This design was run with modified .lib files in place of the original ASAP7 PDK's. Gate delays, capacitances and power were changed (see the excerpt below), so these are not the results of the original ASAP7. The PDK's .lef, .gds and wire RC files are unchanged.

--- config.mk ---
export PLATFORM = asap7
export DESIGN_NAME = button_debounce
export DESIGN_NICKNAME = d
export VERILOG_FILES = /design/src/rtl/button_debounce.sv
export SDC_FILE = /design/constraint.sdc
export NUM_CORES = 1
export LEC_CHECK = 0
export ABC_AREA = 1
export BC_NLDM_LIB_FILES = /design/modified/asap7sc7p5t_AO_RVT_FF_nldm_211120.lib /design/modified/asap7sc7p5t_INVBUF_RVT_FF_nldm_220122.lib /design/modified/asap7sc7p5t_OA_RVT_FF_nldm_211120.lib /design/modified/asap7sc7p5t_SIMPLE_RVT_FF_nldm_211120.lib /design/modified/asap7sc7p5t_SEQ_RVT_FF_nldm_220123.lib
export BUFFER_PORTS_ARGS = -buffer_cell BUFx3_ASAP7_75t_R
export CORE_ASPECT_RATIO = 0.8
export CORE_MARGIN = 1.5
export CORE_UTILIZATION = 50
export CORNER = BC
export CTS_CLUSTER_SIZE = 40
export DETAILED_ROUTE_END_ITERATION = 16
export MAX_ROUTING_LAYER = M5
export PLACE_DENSITY = 0.73
export RECOVER_POWER = 100
export SLEW_MARGIN = 40
export SYNTH_ARGS = -nofsm -noshare
export SYNTH_HDL_FRONTEND = slang
export SYNTH_SLANG_ARGS = --single-unit
--- constraint.sdc ---
# times in ps, capacitances in fF
create_clock -name clk -period 420 [get_ports clk]
set_input_delay 21 -clock clk [delete_from_list [all_inputs] [get_ports clk]]
set_output_delay 21 -clock clk [all_outputs]
set_load 10 [all_outputs]
--- src/rtl/button_debounce.sv ---
// button_debounce
// Turns the raw push-button pad into clean, clk-synchronous control signals:
// a debounced level, one-cycle press/release strobes, a press-toggled latch
// suitable for driving an LED directly, and a busy flag while a candidate
// change is being qualified.
//
// The pad is first brought into the clk domain by a two-flop synchroniser.
// A four-state machine then qualifies every change. The synchronised sample
// must disagree with the current debounced level on DEBOUNCE_CYCLES
// consecutive edges before that level is allowed to flip.
module button_debounce #(
  parameter int DEBOUNCE_CYCLES = 240000,
  parameter int CNT_WIDTH       = 18,
  parameter bit ACTIVE_LOW      = 1'b1
) (
  input  logic clk,
  input  logic rst,
  input  logic button,
  output logic pressed,
  output logic press_pulse,
  output logic release_pulse,
  output logic toggle,
  output logic busy
);

  // Terminal count. When the counter holds this value and the sample still
  // disagrees, the debounced level flips on that edge.
  localparam logic [CNT_WIDTH-1:0] CNT_LAST = CNT_WIDTH'(DEBOUNCE_CYCLES - 1);

  // RELEASED / HELD are the two settled levels.
  // QUAL_PRESS / QUAL_RELEASE are counting a candidate change.
  typedef enum logic [1:0] {
    RELEASED     = 2'd0,
    QUAL_PRESS   = 2'd1,
    HELD         = 2'd2,
    QUAL_RELEASE = 2'd3
  } state_t;

  // Pad level normalised so that 1 always means "pressed".
  logic raw;

  // sync_reg[0] is the only flop that looks at the asynchronous pad.
  // sync_reg[1] is the first stage safe to use in logic.
  logic [1:0] sync_reg;
  logic       sample;

  state_t               state_reg;
  logic [CNT_WIDTH-1:0] cnt_reg;
  logic                 pressed_reg;
  logic                 press_pulse_reg;
  logic                 release_pulse_reg;
  logic                 toggle_reg;
  logic                 busy_reg;

  assign raw    = button ^ ACTIVE_LOW;
  assign sample = sync_reg[1];

  // Two-flop synchroniser. It resets to the released level so that a button
  // held through reset is qualified again as a fresh press.
  always_ff @(posedge clk) begin
    if (rst) begin
      sync_reg <= 2'b00;
    end else begin
      sync_reg <= {sync_reg[0], raw};
    end
  end

  // Qualification FSM with counter. All outputs are registered, and the
  // strobes and toggle update on the same edge that the level flips.
  always_ff @(posedge clk) begin
    if (rst) begin
      state_reg         <= RELEASED;
      cnt_reg           <= '0;
      pressed_reg       <= 1'b0;
      press_pulse_reg   <= 1'b0;
      release_pulse_reg <= 1'b0;
      toggle_reg        <= 1'b0;
      busy_reg          <= 1'b0;
    end else begin
      // Strobes default low; they are raised only on the flip edge.
      press_pulse_reg   <= 1'b0;
      release_pulse_reg <= 1'b0;

      case (state_reg)
        RELEASED: begin
          if (sample) begin
            // First disagreeing sample: the count goes 0 -> 1.
            state_reg <= QUAL_PRESS;
            cnt_reg   <= CNT_WIDTH'(1);
            busy_reg  <= 1'b1;
          end else begin
            cnt_reg  <= '0;
            busy_reg <= 1'b0;
          end
        end

        QUAL_PRESS: begin
          if (!sample) begin
            // A bounce back to the settled level abandons the candidate.
            state_reg <= RELEASED;
            cnt_reg   <= '0;
            busy_reg  <= 1'b0;
          end else if (cnt_reg == CNT_LAST) begin
            state_reg       <= HELD;
            cnt_reg         <= '0;
            busy_reg        <= 1'b0;
            pressed_reg     <= 1'b1;
            press_pulse_reg <= 1'b1;
            toggle_reg      <= ~toggle_reg;
          end else begin
            cnt_reg  <= cnt_reg + CNT_WIDTH'(1);
            busy_reg <= 1'b1;
          end
        end

        HELD: begin
          if (!sample) begin
            state_reg <= QUAL_RELEASE;
            cnt_reg   <= CNT_WIDTH'(1);
            busy_reg  <= 1'b1;
          end else begin
            cnt_reg  <= '0;
            busy_reg <= 1'b0;
          end
        end

        QUAL_RELEASE: begin
          if (sample) begin
            state_reg <= HELD;
            cnt_reg   <= '0;
            busy_reg  <= 1'b0;
          end else if (cnt_reg == CNT_LAST) begin
            // toggle is left alone: it only follows presses.
            state_reg         <= RELEASED;
            cnt_reg           <= '0;
            busy_reg          <= 1'b0;
            pressed_reg       <= 1'b0;
            release_pulse_reg <= 1'b1;
          end else begin
            cnt_reg  <= cnt_reg + CNT_WIDTH'(1);
            busy_reg <= 1'b1;
          end
        end

        default: begin
          state_reg <= RELEASED;
          cnt_reg   <= '0;
          busy_reg  <= 1'b0;
        end
      endcase
    end
  end

  assign pressed       = pressed_reg;
  assign press_pulse   = press_pulse_reg;
  assign release_pulse = release_pulse_reg;
  assign toggle        = toggle_reg;
  assign busy          = busy_reg;

endmodule
--- asap7_excerpts/config.mk ---
# From asap7/config.mk (excerpt)
# A value set with ?= is a default, which the design's own settings replace.
export DONT_USE_CELLS          = *x1p*_ASAP7* *xp*_ASAP7*
export DONT_USE_CELLS          += SDF* ICG*
export IO_PLACER_H             ?= M4
export IO_PLACER_V             ?= M5
export PLACE_DENSITY ?= 0.60
export MIN_ROUTING_LAYER       ?= M2
export MIN_CLK_ROUTING_LAYER   ?= M4
export MAX_ROUTING_LAYER       ?= M7
--- asap7_excerpts/tech.lef ---
# From asap7/lef/asap7_tech_1x_201209.lef (excerpt)
LAYER M1
  TYPE ROUTING ;
  DIRECTION VERTICAL ;
  PITCH 0.036 ;
  WIDTH 0.018 ;
END M1
LAYER M2
  TYPE ROUTING ;
  DIRECTION HORIZONTAL ;
  WIDTH 0.018 ;
  PITCH 0.045 0.036 ;
END M2
LAYER M3
  TYPE ROUTING ;
  DIRECTION VERTICAL ;
  PITCH 0.036 ;
  WIDTH 0.018 ;
END M3
LAYER M4
  TYPE ROUTING ;
  DIRECTION HORIZONTAL ;
  PITCH 0.048 ;
  WIDTH 0.024 ;
END M4
LAYER M5
  TYPE ROUTING ;
  DIRECTION VERTICAL ;
  PITCH 0.048 ;
  WIDTH 0.024 ;
END M5
LAYER M6
  TYPE ROUTING ;
  DIRECTION HORIZONTAL ;
  PITCH 0.064 ;
  WIDTH 0.032 ;
END M6
LAYER M7
  TYPE ROUTING ;
  DIRECTION VERTICAL ;
  PITCH 0.064 ;
  WIDTH 0.032 ;
  TYPE ROUTING ;
  DIRECTION VERTICAL ;
END M7
# From asap7/lef/asap7sc7p5t_28_R_1x_220121a.lef (excerpt)
SITE asap7sc7p5t
  CLASS CORE ;
  SIZE 0.054 BY 0.270 ;
END asap7sc7p5t
--- asap7_excerpts/setRC.tcl ---
# From asap7/setRC.tcl (excerpt)
# Resistance in kohm and capacitance in fF, per um of wire. Final timing uses extracted values instead.
set_layer_rc -layer M2 -resistance 4.62311E-02 -capacitance 1.84542E-01
set_layer_rc -layer M3 -resistance 3.63251E-02 -capacitance 1.53955E-01
set_layer_rc -layer M4 -resistance 2.03083E-02 -capacitance 1.89434E-01
set_layer_rc -layer M5 -resistance 1.93005E-02 -capacitance 1.71593E-01
set_layer_rc -layer M6 -resistance 1.18619E-02 -capacitance 1.76146E-01
set_layer_rc -layer M7 -resistance 1.25311E-02 -capacitance 1.47030E-01
set_wire_rc -signal -resistance 3.23151E-02 -capacitance 1.73323E-01
set_wire_rc -clock -resistance 5.13971E-02 -capacitance 1.44549E-01
--- asap7_excerpts/modified/cells.lib ---
/* Modified .lib (not the original ASAP7 values) */
/* An excerpt, not the whole library; the values are the modified ones that the flow read. Cells:
   for some kinds of gate, the type with the most total area after synthesis of the first run. Some
   cells of the worst setup path after synthesis of the first run are included. Delay tables are
   given for some arcs of that path, cut to the rows and columns near its slews and loads. The other
   tables are samples, cut to their first index points. All files have the units and conditions of
   the first. Other cells, attributes and tables are omitted. */
/* /design/modified/asap7sc7p5t_AO_RVT_FF_nldm_211120.lib (modified) */
library (asap7sc7p5t_AO_RVT_FF_nldm_211120) {
  delay_model : table_lookup;
  capacitive_load_unit (1,ff);
  leakage_power_unit : "1pW";
  time_unit : "1ps";
  voltage_unit : "1V";
  nom_voltage : 0.77;
  lu_table_template (delay_template_7x7_x1) {
    variable_1 : input_net_transition;
    variable_2 : total_output_net_capacitance;
  }
  cell (AO21x1_ASAP7_75t_R) {
    area : 0.08748;
    leakage_power () {
      value : 77.0942;
    }
    pin (Y) {
      direction : output;
      function : "(A1 * A2) + (B)";
      timing () {
        related_pin : "A1";
        timing_sense : positive_unate;
        timing_type : combinational;
        cell_rise (delay_template_7x7_x1) {
          index_1 ("5, 10, 20");
          index_2 ("0.72, 1.44, 2.88");
          values ( \
            "15.9972, 18.9483, 24.2342", \
            "17.1362, 20.0922, 25.3711", \
            "19.0221, 22.0321, 27.3672" \
          );
        }
      }
    }
    pin (A1) {
      direction : input;
      capacitance : 0.644808;
    }
    pin (A2) {
      direction : input;
      capacitance : 0.65954;
    }
    pin (B) {
      direction : input;
      capacitance : 0.659842;
    }
  }
}
/* /design/modified/asap7sc7p5t_INVBUF_RVT_FF_nldm_220122.lib (modified) */
library (asap7sc7p5t_INVBUF_RVT_FF_nldm_211120) {
  lu_table_template (delay_template_7x7_x1) {
    variable_1 : input_net_transition;
    variable_2 : total_output_net_capacitance;
  }
  cell (BUFx12f_ASAP7_75t_R) {
    area : 0.26244;
    leakage_power () {
      value : 563.609;
    }
    pin (Y) {
      direction : output;
      function : "A";
      timing () {
        related_pin : "A";
        timing_sense : positive_unate;
        timing_type : combinational;
        cell_rise (delay_template_7x7_x1) {
          index_1 ("10, 20");
          index_2 ("5.76, 11.52, 23.04");
          values ( \
            "12.4927, 14.2367, 17.2561", \
            "14.8316, 16.5957, 19.6279" \
          );
        }
      }
    }
    pin (A) {
      direction : input;
      capacitance : 3.66847;
    }
  }
  cell (INVx1_ASAP7_75t_R) {
    area : 0.04374;
    leakage_power () {
      value : 37.5086;
    }
    pin (Y) {
      direction : output;
      function : "!A";
    }
    pin (A) {
      direction : input;
      capacitance : 0.834134;
    }
  }
  cell (INVx5_ASAP7_75t_R) {
    area : 0.10206;
    pin (Y) {
      direction : output;
      function : "!A";
      timing () {
        related_pin : "A";
        timing_sense : negative_unate;
        timing_type : combinational;
        cell_fall (delay_template_7x7_x1) {
          index_1 ("10, 20, 40, 80");
          index_2 ("5.76, 11.52, 23.04");
          values ( \
            "8.44633, 11.8812, 18.3067", \
            "10.7334, 15.1655, 22.1447", \
            "13.6211, 19.5349, 28.7331", \
            "17.0746, 25.0456, 37.2182" \
          );
        }
      }
    }
    pin (A) {
      direction : input;
      capacitance : 3.93867;
    }
  }
}
/* /design/modified/asap7sc7p5t_OA_RVT_FF_nldm_211120.lib (modified) */
library (asap7sc7p5t_OA_RVT_FF_nldm_211120) {
  lu_table_template (delay_template_7x7_x1) {
    variable_1 : input_net_transition;
    variable_2 : total_output_net_capacitance;
  }
  cell (OAI21x1_ASAP7_75t_R) {
    area : 0.11664;
    leakage_power () {
      value : 57.692;
    }
    pin (Y) {
      direction : output;
      function : "(!A1 * !A2) + (!B)";
      timing () {
        related_pin : "A1";
        timing_sense : negative_unate;
        timing_type : combinational;
        cell_rise (delay_template_7x7_x1) {
          index_1 ("5, 10, 20");
          index_2 ("0.72, 1.44, 2.88");
          values ( \
            "9.91133, 12.4021, 17.2211", \
            "11.8684, 14.32, 19.1538", \
            "15.1345, 18.1669, 23.3448" \
          );
        }
      }
    }
    pin (A1) {
      direction : input;
      capacitance : 1.77207;
    }
    pin (A2) {
      direction : input;
      capacitance : 1.54286;
    }
    pin (B) {
      direction : input;
      capacitance : 1.97181;
    }
  }
}
/* /design/modified/asap7sc7p5t_SIMPLE_RVT_FF_nldm_211120.lib (modified) */
library (asap7sc7p5t_SIMPLE_RVT_FF_nldm_250407) {
  lu_table_template (delay_template_7x7) {
    variable_1 : input_net_transition;
    variable_2 : total_output_net_capacitance;
  }
  power_lut_template (power_template_7x7) {
    variable_1 : input_transition_time;
    variable_2 : total_output_net_capacitance;
  }
  cell (AND2x4_ASAP7_75t_R) {
    area : 0.1458;
    pin (Y) {
      direction : output;
      function : "(A * B)";
      timing () {
        related_pin : "A";
        timing_sense : positive_unate;
        timing_type : combinational;
        cell_fall (delay_template_7x7) {
          index_1 ("20, 40");
          index_2 ("5.76, 11.52");
          values ( \
            "19.7832, 23.3003", \
            "24.5796, 28.1698" \
          );
        }
      }
    }
    pin (A) {
      direction : input;
      capacitance : 1.28625;
    }
    pin (B) {
      direction : input;
      capacitance : 1.23952;
    }
  }
  cell (AND3x4_ASAP7_75t_R) {
    area : 0.20412;
    cell_leakage_power : 229.099;
    leakage_power () {
      value : 229.099;
    }
    pin (Y) {
      direction : output;
      function : "(A * B * C)";
      internal_power () {
        related_pin : "C";
        rise_power (power_template_7x7) {
          index_1 ("5, 10");
          index_2 ("2.88, 5.76");
          values ( \
            "0.871201, 0.88898", \
            "0.864254, 0.882771" \
          );
        }
      }
    }
    pin (A) {
      direction : input;
      capacitance : 1.2372;
    }
    pin (B) {
      direction : input;
      capacitance : 1.18641;
    }
    pin (C) {
      direction : input;
      capacitance : 1.22686;
    }
  }
  cell (NAND2x1_ASAP7_75t_R) {
    area : 0.08748;
    cell_leakage_power : 48.195;
    leakage_power () {
      value : 48.195;
    }
    pin (Y) {
      direction : output;
      function : "(!A) + (!B)";
      internal_power () {
        related_pin : "B";
        rise_power (power_template_7x7) {
          index_1 ("5, 10, 20");
          index_2 ("0.72, 1.44");
          values ( \
            "0.266762, 0.291657", \
            "0.243302, 0.264902", \
            "0.235009, 0.24793" \
          );
        }
      }
    }
    pin (A) {
      direction : input;
      capacitance : 1.26241;
    }
    pin (B) {
      direction : input;
      capacitance : 1.26424;
    }
  }
  cell (NAND2x2_ASAP7_75t_R) {
    area : 0.1458;
    pin (Y) {
      direction : output;
      function : "(!A) + (!B)";
      timing () {
        related_pin : "B";
        timing_sense : negative_unate;
        timing_type : combinational;
        cell_rise (delay_template_7x7) {
          index_1 ("10, 20");
          index_2 ("5.76, 11.52");
          values ( \
            "11.6627, 18.1254", \
            "14.4569, 20.9409" \
          );
        }
      }
    }
    pin (A) {
      direction : input;
      capacitance : 2.45594;
    }
    pin (B) {
      direction : input;
      capacitance : 2.59946;
    }
  }
  cell (NOR2x1_ASAP7_75t_R) {
    area : 0.08748;
    cell_leakage_power : 49.5427;
    leakage_power () {
      value : 49.5427;
    }
    pin (Y) {
      direction : output;
      function : "(!A * !B)";
    }
    pin (A) {
      direction : input;
      capacitance : 1.37269;
    }
    pin (B) {
      direction : input;
      capacitance : 1.39128;
    }
  }
  cell (NOR2x2_ASAP7_75t_R) {
    area : 0.1458;
    pin (Y) {
      direction : output;
      function : "(!A * !B)";
      timing () {
        related_pin : "A";
        timing_sense : negative_unate;
        timing_type : combinational;
        cell_fall (delay_template_7x7) {
          index_1 ("20, 40, 80");
          index_2 ("1.44, 2.88, 5.76, 11.52");
          values ( \
            "14.4661, 17.577, 22.7987, 32.0564", \
            "18.5996, 22.6915, 29.4667, 40.4873", \
            "24.2144, 29.4998, 38.4152, 52.8675" \
          );
        }
      }
    }
    pin (A) {
      direction : input;
      capacitance : 2.65647;
    }
    pin (B) {
      direction : input;
      capacitance : 2.80549;
    }
  }
  cell (OR2x2_ASAP7_75t_R) {
    area : 0.08748;
    cell_leakage_power : 103.595;
    leakage_power () {
      value : 103.595;
    }
    pin (Y) {
      direction : output;
      function : "(A) + (B)";
      timing () {
        related_pin : "A";
        timing_sense : positive_unate;
        timing_type : combinational;
        cell_rise (delay_template_7x7) {
          index_1 ("5, 10, 20");
          index_2 ("1.44, 2.88");
          values ( \
            "16.1406, 18.8021", \
            "17.9042, 20.5588", \
            "21.2281, 23.8825" \
          );
        }
      }
    }
    pin (A) {
      direction : input;
      capacitance : 0.631531;
    }
    pin (B) {
      direction : input;
      capacitance : 0.629246;
    }
  }
  cell (XOR2x2_ASAP7_75t_R) {
    area : 0.16038;
    cell_leakage_power : 126.176;
    leakage_power () {
      value : 126.176;
    }
    pin (Y) {
      direction : output;
      function : "(A * !B) + (!A * B)";
      timing () {
        related_pin : "A";
        timing_sense : non_unate;
        timing_type : combinational;
        cell_rise (delay_template_7x7) {
          index_1 ("5, 10, 20");
          index_2 ("1.44, 2.88, 5.76");
          values ( \
            "34.2675, 38.1026, 44.6312", \
            "36.4442, 40.2855, 46.8127", \
            "40.2299, 44.0743, 50.6056" \
          );
        }
      }
    }
    pin (A) {
      direction : input;
      capacitance : 1.1452;
    }
    pin (B) {
      direction : input;
      capacitance : 1.244;
    }
  }
}
/* /design/modified/asap7sc7p5t_SEQ_RVT_FF_nldm_220123.lib (modified) */
library (asap7sc7p5t_SEQ_RVT_FF_nldm_220123) {
  lu_table_template (delay_template_7x7) {
    variable_1 : input_net_transition;
    variable_2 : total_output_net_capacitance;
  }
  power_lut_template (passive_power_template_7x1) {
    variable_1 : input_transition_time;
  }
  cell (DFFHQNx1_ASAP7_75t_R) {
    area : 0.2916;
    leakage_power () {
      value : 185.359;
    }
    pin (QN) {
      direction : output;
      function : "IQN";
      timing () {
        related_pin : "CLK";
        timing_sense : non_unate;
        timing_type : rising_edge;
        cell_rise (delay_template_7x7) {
          index_1 ("5, 10");
          index_2 ("2.88, 5.76, 11.52");
          values ( \
            "62.5234, 75.9248, 99.3835", \
            "64.7861, 78.2177, 101.696" \
          );
        }
      }
    }
    pin (CLK) {
      direction : input;
      capacitance : 0.636852;
      internal_power () {
        when : "(!D * !QN)";
        fall_power (passive_power_template_7x1) {
          index_1 ("5, 10, 20");
          values ( \
            "1.11681, 1.10779, 1.09977" \
          );
        }
      }
    }
    pin (D) {
      direction : input;
      capacitance : 0.758047;
    }
    ff (IQN,IQNN) {
      clocked_on : "CLK";
      next_state : "!D";
    }
  }
}
(results with the modified .lib)
The excerpt's cells in the synthesized netlist of the first run
{"lib_cell": "DFFHQNx1", "n": 27, "area_um2": 7.873}
{"lib_cell": "AND3x4", "n": 11, "area_um2": 2.245}
{"lib_cell": "NAND2x1", "n": 25, "area_um2": 2.187}
{"lib_cell": "NOR2x1", "n": 16, "area_um2": 1.400}
{"lib_cell": "INVx1", "n": 28, "area_um2": 1.225}
{"lib_cell": "OAI21x1", "n": 5, "area_um2": 0.583}
{"lib_cell": "NAND2x2", "n": 3, "area_um2": 0.437}
{"lib_cell": "XOR2x2", "n": 2, "area_um2": 0.321}
{"lib_cell": "AND2x4", "n": 2, "area_um2": 0.292}
{"lib_cell": "BUFx12f", "n": 1, "area_um2": 0.262}
{"lib_cell": "AO21x1", "n": 2, "area_um2": 0.175}
{"lib_cell": "OR2x2", "n": 2, "area_um2": 0.175}
{"lib_cell": "NOR2x2", "n": 1, "area_um2": 0.146}
{"lib_cell": "INVx5", "n": 1, "area_um2": 0.102}
{"lib_cell": "other types (8)", "n": 46, "area_um2": 5.045}
{"lib_cell": "total", "n": 172, "area_um2": 22.468}

Slew, load and delay along the worst setup path after synthesis of the first run
OpenSTA, ideal clock, no wires.
{"block": "synth_path_start", "kind": "register to register", "launch_clk_at_ps": 0.0}
{"lib_cell": "DFFHQNx1", "pins": "CLK to QN", "edges": "rise to rise", "input_transition_ps": 0.0, "fanout": 3, "load_fF": 4.46, "arc_delay_ps": 67.6, "t_out_ps": 67.6}
{"lib_cell": "NOR2x2", "pins": "A to Y", "edges": "rise to fall", "input_transition_ps": 51.0, "fanout": 4, "load_fF": 3.79, "arc_delay_ps": 26.9, "t_out_ps": 94.5}
{"lib_cell": "AND2x4", "pins": "A to Y", "edges": "fall to fall", "input_transition_ps": 30.7, "fanout": 6, "load_fF": 7.69, "arc_delay_ps": 23.5, "t_out_ps": 118.0}
{"lib_cell": "NAND2x2", "pins": "B to Y", "edges": "fall to rise", "input_transition_ps": 12.4, "fanout": 5, "load_fF": 9.05, "arc_delay_ps": 16.0, "t_out_ps": 134.1}
{"lib_cell": "INVx5", "pins": "A to Y", "edges": "rise to fall", "input_transition_ps": 26.8, "fanout": 5, "load_fF": 9.81, "arc_delay_ps": 15.2, "t_out_ps": 149.2}
{"lib_cell": "NAND2x2", "pins": "A to Y", "edges": "fall to rise", "input_transition_ps": 19.0, "fanout": 5, "load_fF": 4.97, "arc_delay_ps": 14.4, "t_out_ps": 163.6}
{"lib_cell": "AND2x4", "pins": "A to Y", "edges": "rise to rise", "input_transition_ps": 18.2, "fanout": 5, "load_fF": 6.46, "arc_delay_ps": 18.0, "t_out_ps": 181.6}
{"lib_cell": "BUFx12f", "pins": "A to Y", "edges": "rise to rise", "input_transition_ps": 12.7, "fanout": 10, "load_fF": 12.35, "arc_delay_ps": 15.1, "t_out_ps": 196.7}
{"lib_cell": "AND3x4", "pins": "A to Y", "edges": "rise to rise", "input_transition_ps": 10.3, "fanout": 1, "load_fF": 0.76, "arc_delay_ps": 16.7, "t_out_ps": 213.4}
{"block": "synth_path_end", "arrival_time_ps": 213.4, "required_time_ps": 397.8, "slack_ps": 184.4}

(results with the modified .lib)
==> results of run 1 <==
stage by stage:
step / cell area [um2] / utilization
floorplan: 22.5 / -
global placement: 24.0 / 0.569
detailed placement: 24.0 / 0.569
CTS: 24.9 / 0.588
global route: 24.5 / 0.581
finish: 24.5 / 0.581
cell families after synthesis:
| family | after synthesis |
|---|---|
| AOI/OAI and AO/OA | 8 |
| xor gates and xnor gates | 3 |
| buffers and inverters | 30 |
| DFF | 27 |
| and+or+nand+nor | 104 |
metal layers:
layer / up-vias / share of wire / global-route usage / wire (um)
M7: - / 0 / - / 0
M3: 43 / 0.44 / 0.0822 / 139
M6: 0 / 0 / - / 0
M2: 688 / 0.47 / 0.107 / 149
M5: 0 / 0.0096 / 0.00640 / 3
M4: 5 / 0.070 / 0.0171 / 22
M1: 568 / - / - / -
report_power, final:
part | internal [mW] | total, mW | switching [mW]
clock network | 0.0320 | 0.0671 | 0.0351
registers | 0.148 | 0.149 | 0.000622
logic | 0.00218 | 0.00525 | 0.00306
cell type report:
cell class | instances | area, um2
clock buffer | 4 | 0.452
fill | 210 | 17.7
inverter | 29 | 1.27
multi-input combinational | 115 | 12.8
sequential | 27 | 7.87
tap | 42 | 1.22
timing repair buffer | 12 | 0.889
worst max-delay path, stage by stage (launching register included):
cell and delay, ps:
DFFHQNx1_ASAP7_75t_R 82, NOR2x2_ASAP7_75t_R 27, AND2x2_ASAP7_75t_R 28, NAND2x1_ASAP7_75t_R 22, INVx1_ASAP7_75t_R 43, NAND2x2_ASAP7_75t_R 25, AND2x2_ASAP7_75t_R 36, AND3x2_ASAP7_75t_R 25
cells in the mapped netlist, drive strengths merged:
library cell / instances
AND3: 30
INV: 29
NAND2: 28
DFFHQN: 27
NOR2: 17
AND2: 13
NAND3: 11
OAI21: 5
OR2: 3
AND4: 2
AO21: 2
XOR2: 2
AOI21: 1
BUF: 1
XNOR2: 1
layout by cell type (no fill, tap or decap):
cell type / n
AND2x2_ASAP7_75t_R: 13
AND3x1_ASAP7_75t_R: 15
AND3x2_ASAP7_75t_R: 4
AND3x4_ASAP7_75t_R: 11
AND4x1_ASAP7_75t_R: 2
AO21x1_ASAP7_75t_R: 2
AOI21x1_ASAP7_75t_R: 1
BUFx12_ASAP7_75t_R: 1
BUFx2_ASAP7_75t_R: 14
BUFx3_ASAP7_75t_R: 1
DFFHQNx1_ASAP7_75t_R: 27
INVx1_ASAP7_75t_R: 29
NAND2x1_ASAP7_75t_R: 26
NAND2x2_ASAP7_75t_R: 2
NAND3x1_ASAP7_75t_R: 11
NOR2x1_ASAP7_75t_R: 16
NOR2x2_ASAP7_75t_R: 1
OAI21x1_ASAP7_75t_R: 5
OR2x2_ASAP7_75t_R: 2
OR2x4_ASAP7_75t_R: 1
XNOR2x2_ASAP7_75t_R: 1
XOR2x2_ASAP7_75t_R: 2
path summary, 6_finish.rpt:
check / from / to / slack [ps] / cells after the start
max: cnt_reg[0]$_SDFF_PP0_ / cnt_reg[13]$_SDFF_PP0_ / 118 / 7
min: rst / toggle$_SDFFE_PP0P_ / 6 / 4
max reg2reg: cnt_reg[0]$_SDFF_PP0_ / cnt_reg[13]$_SDFF_PP0_ / 118 / 7
min reg2reg: sync_reg[0]$_SDFF_PP0_ / sync_reg[1]$_SDFF_PP0_ / 58 / 1
==> impl_results.md, run 1 <==
* DRC violations left at 0
* Number of port buffers at 7
* TritonCTS clock tree: done
* Clock transition at the register clock pins on the worst setup and hold paths after CTS at 36 ps
* Number of setup violations in the final report at 0
* Pwr Total at 0.221 mW
* Post-Synthesis Net Count at 175
* Largest net degree at the start of global routing at 16
* Hold Path Class: input pin to flip-flop
* Static Leakage at between 15 and 20 nW
* Minimum setup slack in the final design at 118 ps
* Data arrival time at the worst-slack endpoint at 331 ps
* Number of warnings reported in the yosys synthesis log at 1
* Total die area at approximately 94 um2
* Flip-flop count of the largest register after layout at 18
* Critical Path RT at 448 ps
* Area contributors post-synth: DFFHQNx1_ASAP7_75t_R, AND3x4_ASAP7_75t_R, NAND2x1_ASAP7_75t_R
* Clock Skews at 3.91 ps
* Kind of end point of the critical path: flip-flop
* Number of inserted diodes at 0
* Clock tree root buffer cell: BUFx2_ASAP7_75t_R
* Drt via density at around 5.7
* Vias after detailed routing at between 1,000 and 1,500
* NumNets Final at 191
* Final Max Slew Viols at 0
* Count of placed standard cells in the final layout, fillers left out at 229
* Power density over the cells at ~9000 mW/mm2
* Post-route worst hold slack at 6.46 ps
* Fraction of final layout cells with drive strength greater than 1 at 0.283
* Combinational family with the most area after synthesis: simple AND/OR/NAND/NOR gates
* Per-instance average area after synthesis at about 0.13 um2
* DIE WIDTH at 10.5 um
* Area Overhead vs Synth at 9.21%
* 1st-iter DRT viols at 25
* Count of unique library cells instantiated by Yosys at 22
* Clock tree sinks at 27
* Post-synthesis instance total at 172
* Post-synth design cell area at 22.5 um2
* Post-placement setup slack at about 180 ps
* Slew headroom at 0.745
* DPL Wire Length at 261 um
* Number of cells in the design after placement at 220
* Area of the core at 42.3 um2
* Sum of negative setup slack at 0 ps
* Site row count at 21
* Number of max-capacitance violations reported at 0
* Post-synthesis share of cell area spent on xor and xnor gates at 0.0214
* Clock latency on the worst-skew pair at 39 ps
* Fraction of the cycle the final worst path needs at 0.720
* Top-area cell type share of the netlist area at 0.350
* Routed wire per std cell at 1.37 um
* H-tree depth at 1
* CP max FO at 14
* Yosys top cell by area: DFFHQNx1_ASAP7_75t_R
* Maximum clock path buffer count at 2
* DRT antenna net count at 0
* Final Critical Period at roughly 300 ps
* Area fraction in compound gates after synthesis at 0.0389
* Boundary pin count at 8
* Aggregate global-route resource usage at 0.0574
* Adder-Cell Fraction of Synth Area at 0
* Wire length reported by the detailed router at between 300 and 400 um
* Class of the most critical setup path: flip-flop to flip-flop
* Vertical extent of the die at 9.00 um
* Length of the first detailed-routing pass in iterations at 2
* Worst-case vdd ir drop at approximately 0.0033 V
* Unrepaired setup endpoints after global routing: no
* Routability-driven placement congestion ratio at between 0.5 and 0.6
* Hold-fix buffers, CTS at 5
* Wire length of the first global-routing pass at 540 um
* Slew @ Worst Pin at 81.7 ps
* PostCTS Resize Cnt at 0
* Sequential area share after synthesis at 0.350
* GRT overflow at 0
* Via count of the first global-routing pass at 1,240
* Crit start category: flip-flop
* Run status: complete, no violations
* Maximum clock frequency at 3.31 GHz
* Number of buffers inserted to repair setup after CTS at 0
* Number of buffers added by the clock tree synthesis step at 3
* Fraction of the mapped netlist area in simple logic gates at 0.518
* Register bit count reported by yosys at 27
* Starting density of the core at 0.532
* Final number of hold-violating endpoints at 0
No activity file was read; power rests on OpenSTA's default activity.
==> run 2, diff against run 1 <==
Clock period 420 ps to 285 ps, I/O delays scaled along.
(results with the modified .lib)
==> run 2 against run 1 <==
  * Combinational power increased by 49%
  * Sequential cell count stayed put
  * Utilization is 0.45 points higher
  * First-iteration DRC count down 16%
  * Critical path type unchanged
  * Critical endpoint unchanged
  * Highest routed layer unchanged
==> impl_results.md, run 2 (synthesis gave the netlist of run 1 again) <==
* Run status: complete, no violations (unchanged)
* TritonCTS clock tree: done (unchanged)
* Maximum clock path buffer count at 2 (unchanged)
* DPL Wire Length at 266 um (was 261 um)
* Starting density of the core at 0.532 (unchanged)
* CP max FO at 14 (unchanged)
* Data arrival time at the worst-slack endpoint at 286 ps (was 331 ps)
* Area Overhead vs Synth at 10.1% (was 9.21%)
* DRC violations left at 0 (unchanged)
* Flip-flop count of the largest register after layout at 18 (unchanged)
* Sum of negative setup slack at 0 ps (unchanged)
* Number of setup violations in the final report at 0 (unchanged)
* Hold Path Class: input pin to flip-flop (unchanged)
* Wire length of the first global-routing pass at 539 um (was 540 um)
* Clock tree sinks at 27 (unchanged)
* Class of the most critical setup path: flip-flop to flip-flop (unchanged)
* Number of inserted diodes at 0 (unchanged)
* Critical Path RT at 313 ps (was 448 ps)
* Drt via density at 5.65 (was 5.69)
* Clock transition at the register clock pins on the worst setup and hold paths after CTS at 36 ps (about the same)
* Worst-case vdd ir drop at 0.00448 V (was 0.00329 V)
* DIE WIDTH at 10.5 um (unchanged)
* Number of buffers added by the clock tree synthesis step at 3 (unchanged)
* Routability-driven placement congestion ratio at 0.523 (about the same)
* Fraction of final layout cells with drive strength greater than 1 at 0.293 (was 0.283)
* Total die area at 94.4 um2 (unchanged)
* Kind of end point of the critical path: flip-flop (unchanged)
* Count of placed standard cells in the final layout, fillers left out at 230 (was 229)
* Power density over the cells at 13,200 mW/mm2 (was 9020 mW/mm2)
* Clock tree root buffer cell: BUFx2_ASAP7_75t_R (unchanged)
* Unrepaired setup endpoints after global routing: no (unchanged)
* Clock latency on the worst-skew pair at 39 ps (about the same)
* Crit start category: flip-flop (unchanged)
* Aggregate global-route resource usage at 0.0569 (was 0.0574)
* Clock Skews at 4.08 ps (was 3.91 ps)
* GRT overflow at 0 (unchanged)
* Largest net degree at the start of global routing at 16 (unchanged)
* Commonest non-fill, non-tap cell in the layout: INVx1_ASAP7_75t_R (unchanged)
* H-tree depth at 1 (unchanged)
* Routed wire per std cell at 1.40 um (was 1.37 um)
* Commonest non-fill, non-tap cells in the layout: INVx1_ASAP7_75t_R, DFFHQNx1_ASAP7_75t_R, NAND2x1_ASAP7_75t_R (unchanged)
* NumNets Final at 192 (was 191)
* Number of max-capacitance violations reported at 0 (unchanged)
* Slew headroom at 0.764 (was 0.745)
* Fillcell total at 227 (was 210)
* Fraction of the cycle the final worst path needs at 0.905 (was 0.720)
* Number of buffers inserted to repair setup after CTS at 0 (unchanged)
* Site row count at 21 (unchanged)
* Final number of hold-violating endpoints at 0 (unchanged)
* Vertical extent of the die at 9.00 um (unchanged)
* Static Leakage at 16.3 nW (was 16.1 nW)
* DRT antenna net count at 0 (unchanged)
* Number of port buffers at 7 (unchanged)
* Area of the core at 42.3 um2 (unchanged)
* Number of cells in the design after placement at 220 (unchanged)
* Wire length reported by the detailed router at 322 um (was 314 um)
* Slew @ Worst Pin at 75.6 ps (was 81.7 ps)
* Boundary pin count at 8 (unchanged)
* Via count of the first global-routing pass at 1,235 (was 1,240)
* 1st-iter DRT viols at 21 (was 25)
* Vias after detailed routing at 1,300 (was 1,304)
* Final Max Slew Viols at 0 (unchanged)
* Final Critical Period at 258 ps (was 302 ps)
* Length of the first detailed-routing pass in iterations at 2 (unchanged)
* Maximum clock frequency at 3.88 GHz (was 3.31 GHz)
run 2: cell count changes in the layout (fill, tap and decap cells not counted), sizes merged:
cell and delta:
BUF +1
run 2: routing by layer:
layer	vias up	wire length, um	track usage
M7	-	0	-
M6	0	0	-
M5	0	3	0.00503
M4	3	27	0.0180
M3	44	144	0.0829
M2	683	147	0.105
M1	570	-	-
run 2: path summary, 6_finish.rpt:
check                          from                endpoint  slack, ps  depth (start not counted)
max           cnt_reg[0]$_SDFF_PP0_  cnt_reg[13]$_SDFF_PP0_         27                          7
min                             rst  sync_reg[0]$_SDFF_PP0_        0.8                          4
max reg2reg   cnt_reg[0]$_SDFF_PP0_  cnt_reg[13]$_SDFF_PP0_         27                          7
min reg2reg  sync_reg[0]$_SDFF_PP0_  sync_reg[1]$_SDFF_PP0_         57                          1
run 2: what timing repair did:
action                                 4_1_cts  5_1_grt
endpoints found under the hold margin        4        0
resized for setup                            0        0
hold buffers                                 6        0
run 2: layout make-up:
class,instances,area (um2),share of cell area
well taps,42,1.22,0.0495
flip-flops and latches,27,7.87,0.318
multi-input cells,115,12.9,0.521
clock buffers,4,0.452,0.0183
repair buffers,13,0.962,0.0389
inverters,29,1.33,0.0537
run 2: metrics by stage:
step / setup slack (ps) / utilization / hold slack (ps) / power, mW / area, um2
2_1_floorplan: 49.4 / - / 6.31 / 0.232 / 22.5
3_3_place_gp: 46.6 / 0.569 / 18.8 / 0.234 / 24.0
3_5_place_dp: 41.9 / 0.569 / 18.7 / 0.234 / 24.0
4_1_cts: 41.4 / 0.590 / 0.00458 / 0.328 / 24.9
5_1_grt: 18.0 / 0.585 / 0.0949 / 0.332 / 24.7
6_report: 27.0 / 0.585 / 0.783 / 0.326 / 24.7
run 2: power breakdown:
group          internal, mW  leakage (nW)  total, mW  switching [mW]
Clock                0.0471         0.387     0.0987          0.0516
Sequential            0.219          5.47      0.219        0.000890
Combinational       0.00323          10.5    0.00781         0.00457
Total                 0.269          16.3      0.326          0.0570
run 2: critical path, stage by stage, from the launching register on:
cell                  delay [ps]
DFFHQNx1_ASAP7_75t_R          82
NOR2x2_ASAP7_75t_R            27
AND2x2_ASAP7_75t_R            29
NAND2x2_ASAP7_75t_R           20
INVx5_ASAP7_75t_R             15
NAND2x1_ASAP7_75t_R           22
AND2x4_ASAP7_75t_R            26
AND3x2_ASAP7_75t_R            22
==> run 3, diff against run 2 <==
Settings changed: RECOVER_POWER 100 to unset.
(results with the modified .lib)
==> run 3 against run 2 <==
  * Setup slack better by 12 ps
  * Sequential cell count did not move
  * Via count shrank 0.92%
  * Sequential power about the same
  * Count of clock-buffer cells in the layout unchanged
  * Utilization grew 0.48 points
  * Critical endpoint unchanged
==> impl_results.md, run 3 (synthesis gave the netlist of run 1 again) <==
* 1st-iter DRT viols at 18 (was 21)
* Aggregate global-route resource usage at 0.0569 (unchanged)
* Number of cells in the design after placement at 220 (unchanged)
* Clock tree sinks at 27 (unchanged)
* Commonest non-fill, non-tap cells in the layout: INVx1_ASAP7_75t_R, DFFHQNx1_ASAP7_75t_R, NAND2x1_ASAP7_75t_R (unchanged)
* Critical Path RT at 313 ps (about the same)
* Sum of negative setup slack at 0 ps (unchanged)
* Unrepaired setup endpoints after global routing: no (unchanged)
* Length of the first detailed-routing pass in iterations at 2 (unchanged)
* Clock network fraction of total power at 0.302 (was 0.303)
* Area Overhead vs Synth at 11.0% (was 10.1%)
* Fraction of final layout cells with drive strength greater than 1 at 0.298 (was 0.293)
* Number of buffers inserted to repair setup after CTS at 0 (unchanged)
* Buffers plus inverters on the worst setup path at 1 (unchanged)
* H-tree depth at 1 (unchanged)
* Final Critical Period at 246 ps (was 258 ps)
* Number of port buffers at 7 (unchanged)
* Number of setup violations in the final report at 0 (unchanged)
* DIE WIDTH at 10.5 um (unchanged)
* Fraction of the core area covered by cells at the end of the flow at 0.590 (was 0.585)
* Slew headroom at 0.763 (was 0.764)
* Via count of the first global-routing pass at 1,235 (unchanged)
* Count of placed standard cells in the final layout, fillers left out at 230 (unchanged)
* Vertical extent of the die at 9.00 um (unchanged)
* Hold Path Class: input pin to flip-flop (unchanged)
* Share of total power in sequential cells at 0.673 (about the same)
* Routed length on M4 at 25 um (was 27 um)
* Sequential Area at 7.87 um2 (unchanged)
* Wire length reported by the detailed router at 321 um (was 322 um)
* Psw at 0.0570 mW (about the same)
* Data arrival time at the worst-slack endpoint at 274 ps (was 286 ps)
* GRT overflow at 0 (unchanged)
* Fillcell total at 220 (was 227)
* Wire length on M2 at 150 um (was 147 um)
* Maximum clock path buffer count at 2 (unchanged)
* Crit path max-delay family: simple AND/OR/NAND/NOR gates (unchanged)
* Fraction of the cycle the final worst path needs at 0.862 (was 0.905)
* Clock Skews at 4.07 ps (was 4.08 ps)
* Crit start category: flip-flop (unchanged)
* Commonest non-fill, non-tap cell in the layout: INVx1_ASAP7_75t_R (unchanged)
* Class of the most critical setup path: flip-flop to flip-flop (unchanged)
* Run status: complete, no violations (unchanged)
* Final number of hold-violating endpoints at 0 (unchanged)
* Number of buffers added by the clock tree synthesis step at 3 (unchanged)
* Cell with the largest stage delay on the worst path: DFFHQNx1_ASAP7_75t_R (unchanged)
* Boundary pin count at 8 (unchanged)
* Longest individual stage delay on the worst path at 82 ps (about the same)
* Worst-case vdd ir drop at 0.00448 V (about the same)
* Drt via density at 5.60 (was 5.65)
* Clock tree root buffer cell: BUFx2_ASAP7_75t_R (unchanged)
* Power density over the cells at 13,100 mW/mm2 (was 13,200 mW/mm2)
* TritonCTS clock tree: done (unchanged)
* Routability-driven placement congestion ratio at 0.523 (unchanged)
* Chain of cells forming the critical path: NOR2x2, AND2x4, NAND2x2, INVx5, NAND2x2, AND2x4, AND3x2 (was NOR2x2, AND2x2, NAND2x2, INVx5, NAND2x1, AND2x4, AND3x2)
* DRT antenna net count at 0 (unchanged)
* Wire length on M3 at 142 um (was 144 um)
* Flip-flop count of the largest register after layout at 18 (unchanged)
* Clock transition at the register clock pins on the worst setup and hold paths after CTS at 36 ps (about the same)
* Starting density of the core at 0.532 (unchanged)
* Vias after detailed routing at 1,288 (was 1,300)
* Largest net degree at the start of global routing at 16 (unchanged)
* DPL Wire Length at 266 um (unchanged)
* Final Max Slew Viols at 0 (unchanged)
* CP max FO at 14 (unchanged)
* Number of max-capacitance violations reported at 0 (unchanged)
* Switching power as a share of total power at 0.175 (about the same)
* Proportion of power drawn by combinational gates at 0.025 (was 0.024)
* Number of inserted diodes at 0 (unchanged)
* Site row count at 21 (unchanged)
* Area of the core at 42.3 um2 (unchanged)
* Routed wire per std cell at 1.40 um (about the same)
* Total die area at 94.4 um2 (unchanged)
* Static Leakage at 16.7 nW (was 16.3 nW)
* Maximum clock frequency at 4.07 GHz (was 3.88 GHz)
* NumNets Final at 192 (unchanged)
* Kind of end point of the critical path: flip-flop (unchanged)
* Clock latency on the worst-skew pair at 39 ps (about the same)
* Area occupied by multi-input gates at 13.0 um2 (was 12.9 um2)
* Wire length of the first global-routing pass at 539 um (unchanged)
* DRC violations left at 0 (unchanged)
* Internal Pwr Total at 0.269 mW (about the same)
* Slew @ Worst Pin at 75.8 ps (was 75.6 ps)
==> run 3: cell count changes in the layout (fill, tap and decap cells not counted) <==
cell / previous run / this run
BUFx2_ASAP7_75t_R: 15 / 9
NAND2x2_ASAP7_75t_R: 2 / 3
AND2x4_ASAP7_75t_R: 1 / 2
BUFx3_ASAP7_75t_R: 1 / 7
AND2x2_ASAP7_75t_R: 12 / 11
NAND2x1_ASAP7_75t_R: 26 / 25
==> run 3: final cells by class <==
cell class | instances | share of cell area
clock buffers | 4 | 0.0181
inverters | 29 | 0.0532
multi-input cells | 115 | 0.522
repair buffers | 13 | 0.0421
well taps | 42 | 0.0491
flip-flops and latches | 27 | 0.316
==> run 3: timing repair <==
action / in CTS / in global routing
endpoints found under the setup margin: 0 / 0
resized for setup: 0 / 0
hold buffers: 6 / 0
endpoints found under the hold margin: 4 / 0
==> run 3: power groups by stage <==
stage	clock, mW	combinational, mW	sequential [mW]
global placement	0	0.00606	0.228
floorplan	0	0.00392	0.228
CTS	0.100	0.00802	0.219
detailed placement	0	0.00609	0.228
finish	0.0986	0.00803	0.219
global route	0.104	0.00827	0.220
==> run 3: path summary, 6_finish.rpt <==
kind | start | to | slack [ps] | depth (start not counted)
min | rst | sync_reg[0]$_SDFF_PP0_ | 0.8 | 4
min reg2reg | sync_reg[0]$_SDFF_PP0_ | sync_reg[1]$_SDFF_PP0_ | 57 | 1
max reg2reg | cnt_reg[0]$_SDFF_PP0_ | cnt_reg[13]$_SDFF_PP0_ | 39 | 7
max | cnt_reg[0]$_SDFF_PP0_ | cnt_reg[13]$_SDFF_PP0_ | 39 | 7
==> run 3: per-layer routing <==
| metal | GRT usage | up-vias | part of all wire |
|---|---|---|---|
| M7 | - | - | 0 |
| M4 | 0.0180 | 3 | 0.078 |
| M6 | - | 0 | 0 |
| M2 | 0.105 | 674 | 0.47 |
| M3 | 0.0829 | 41 | 0.44 |
| M1 | - | 570 | - |
| M5 | 0.00503 | 0 | 0.0093 |
==> run 3: tightest hold or removal path, delay by kind of cell <==
family	cells	cell delay, ps
buffers and inverters	3	35
and+or+nand+nor	1	11
==> run 3: metrics by stage <==
step | power (mW) | hold slack [ps] | worst slack, ps | area (um2)
after floorplan | 0.232 | 6.31 | 49.4 | 22.5
after global placement | 0.234 | 18.8 | 46.6 | 24.0
after detailed placement | 0.234 | 18.7 | 41.9 | 24.0
after CTS | 0.328 | 0.00458 | 41.4 | 24.9
after global routing | 0.332 | 0.0947 | 31.3 | 24.9
final | 0.326 | 0.832 | 39.4 | 24.9
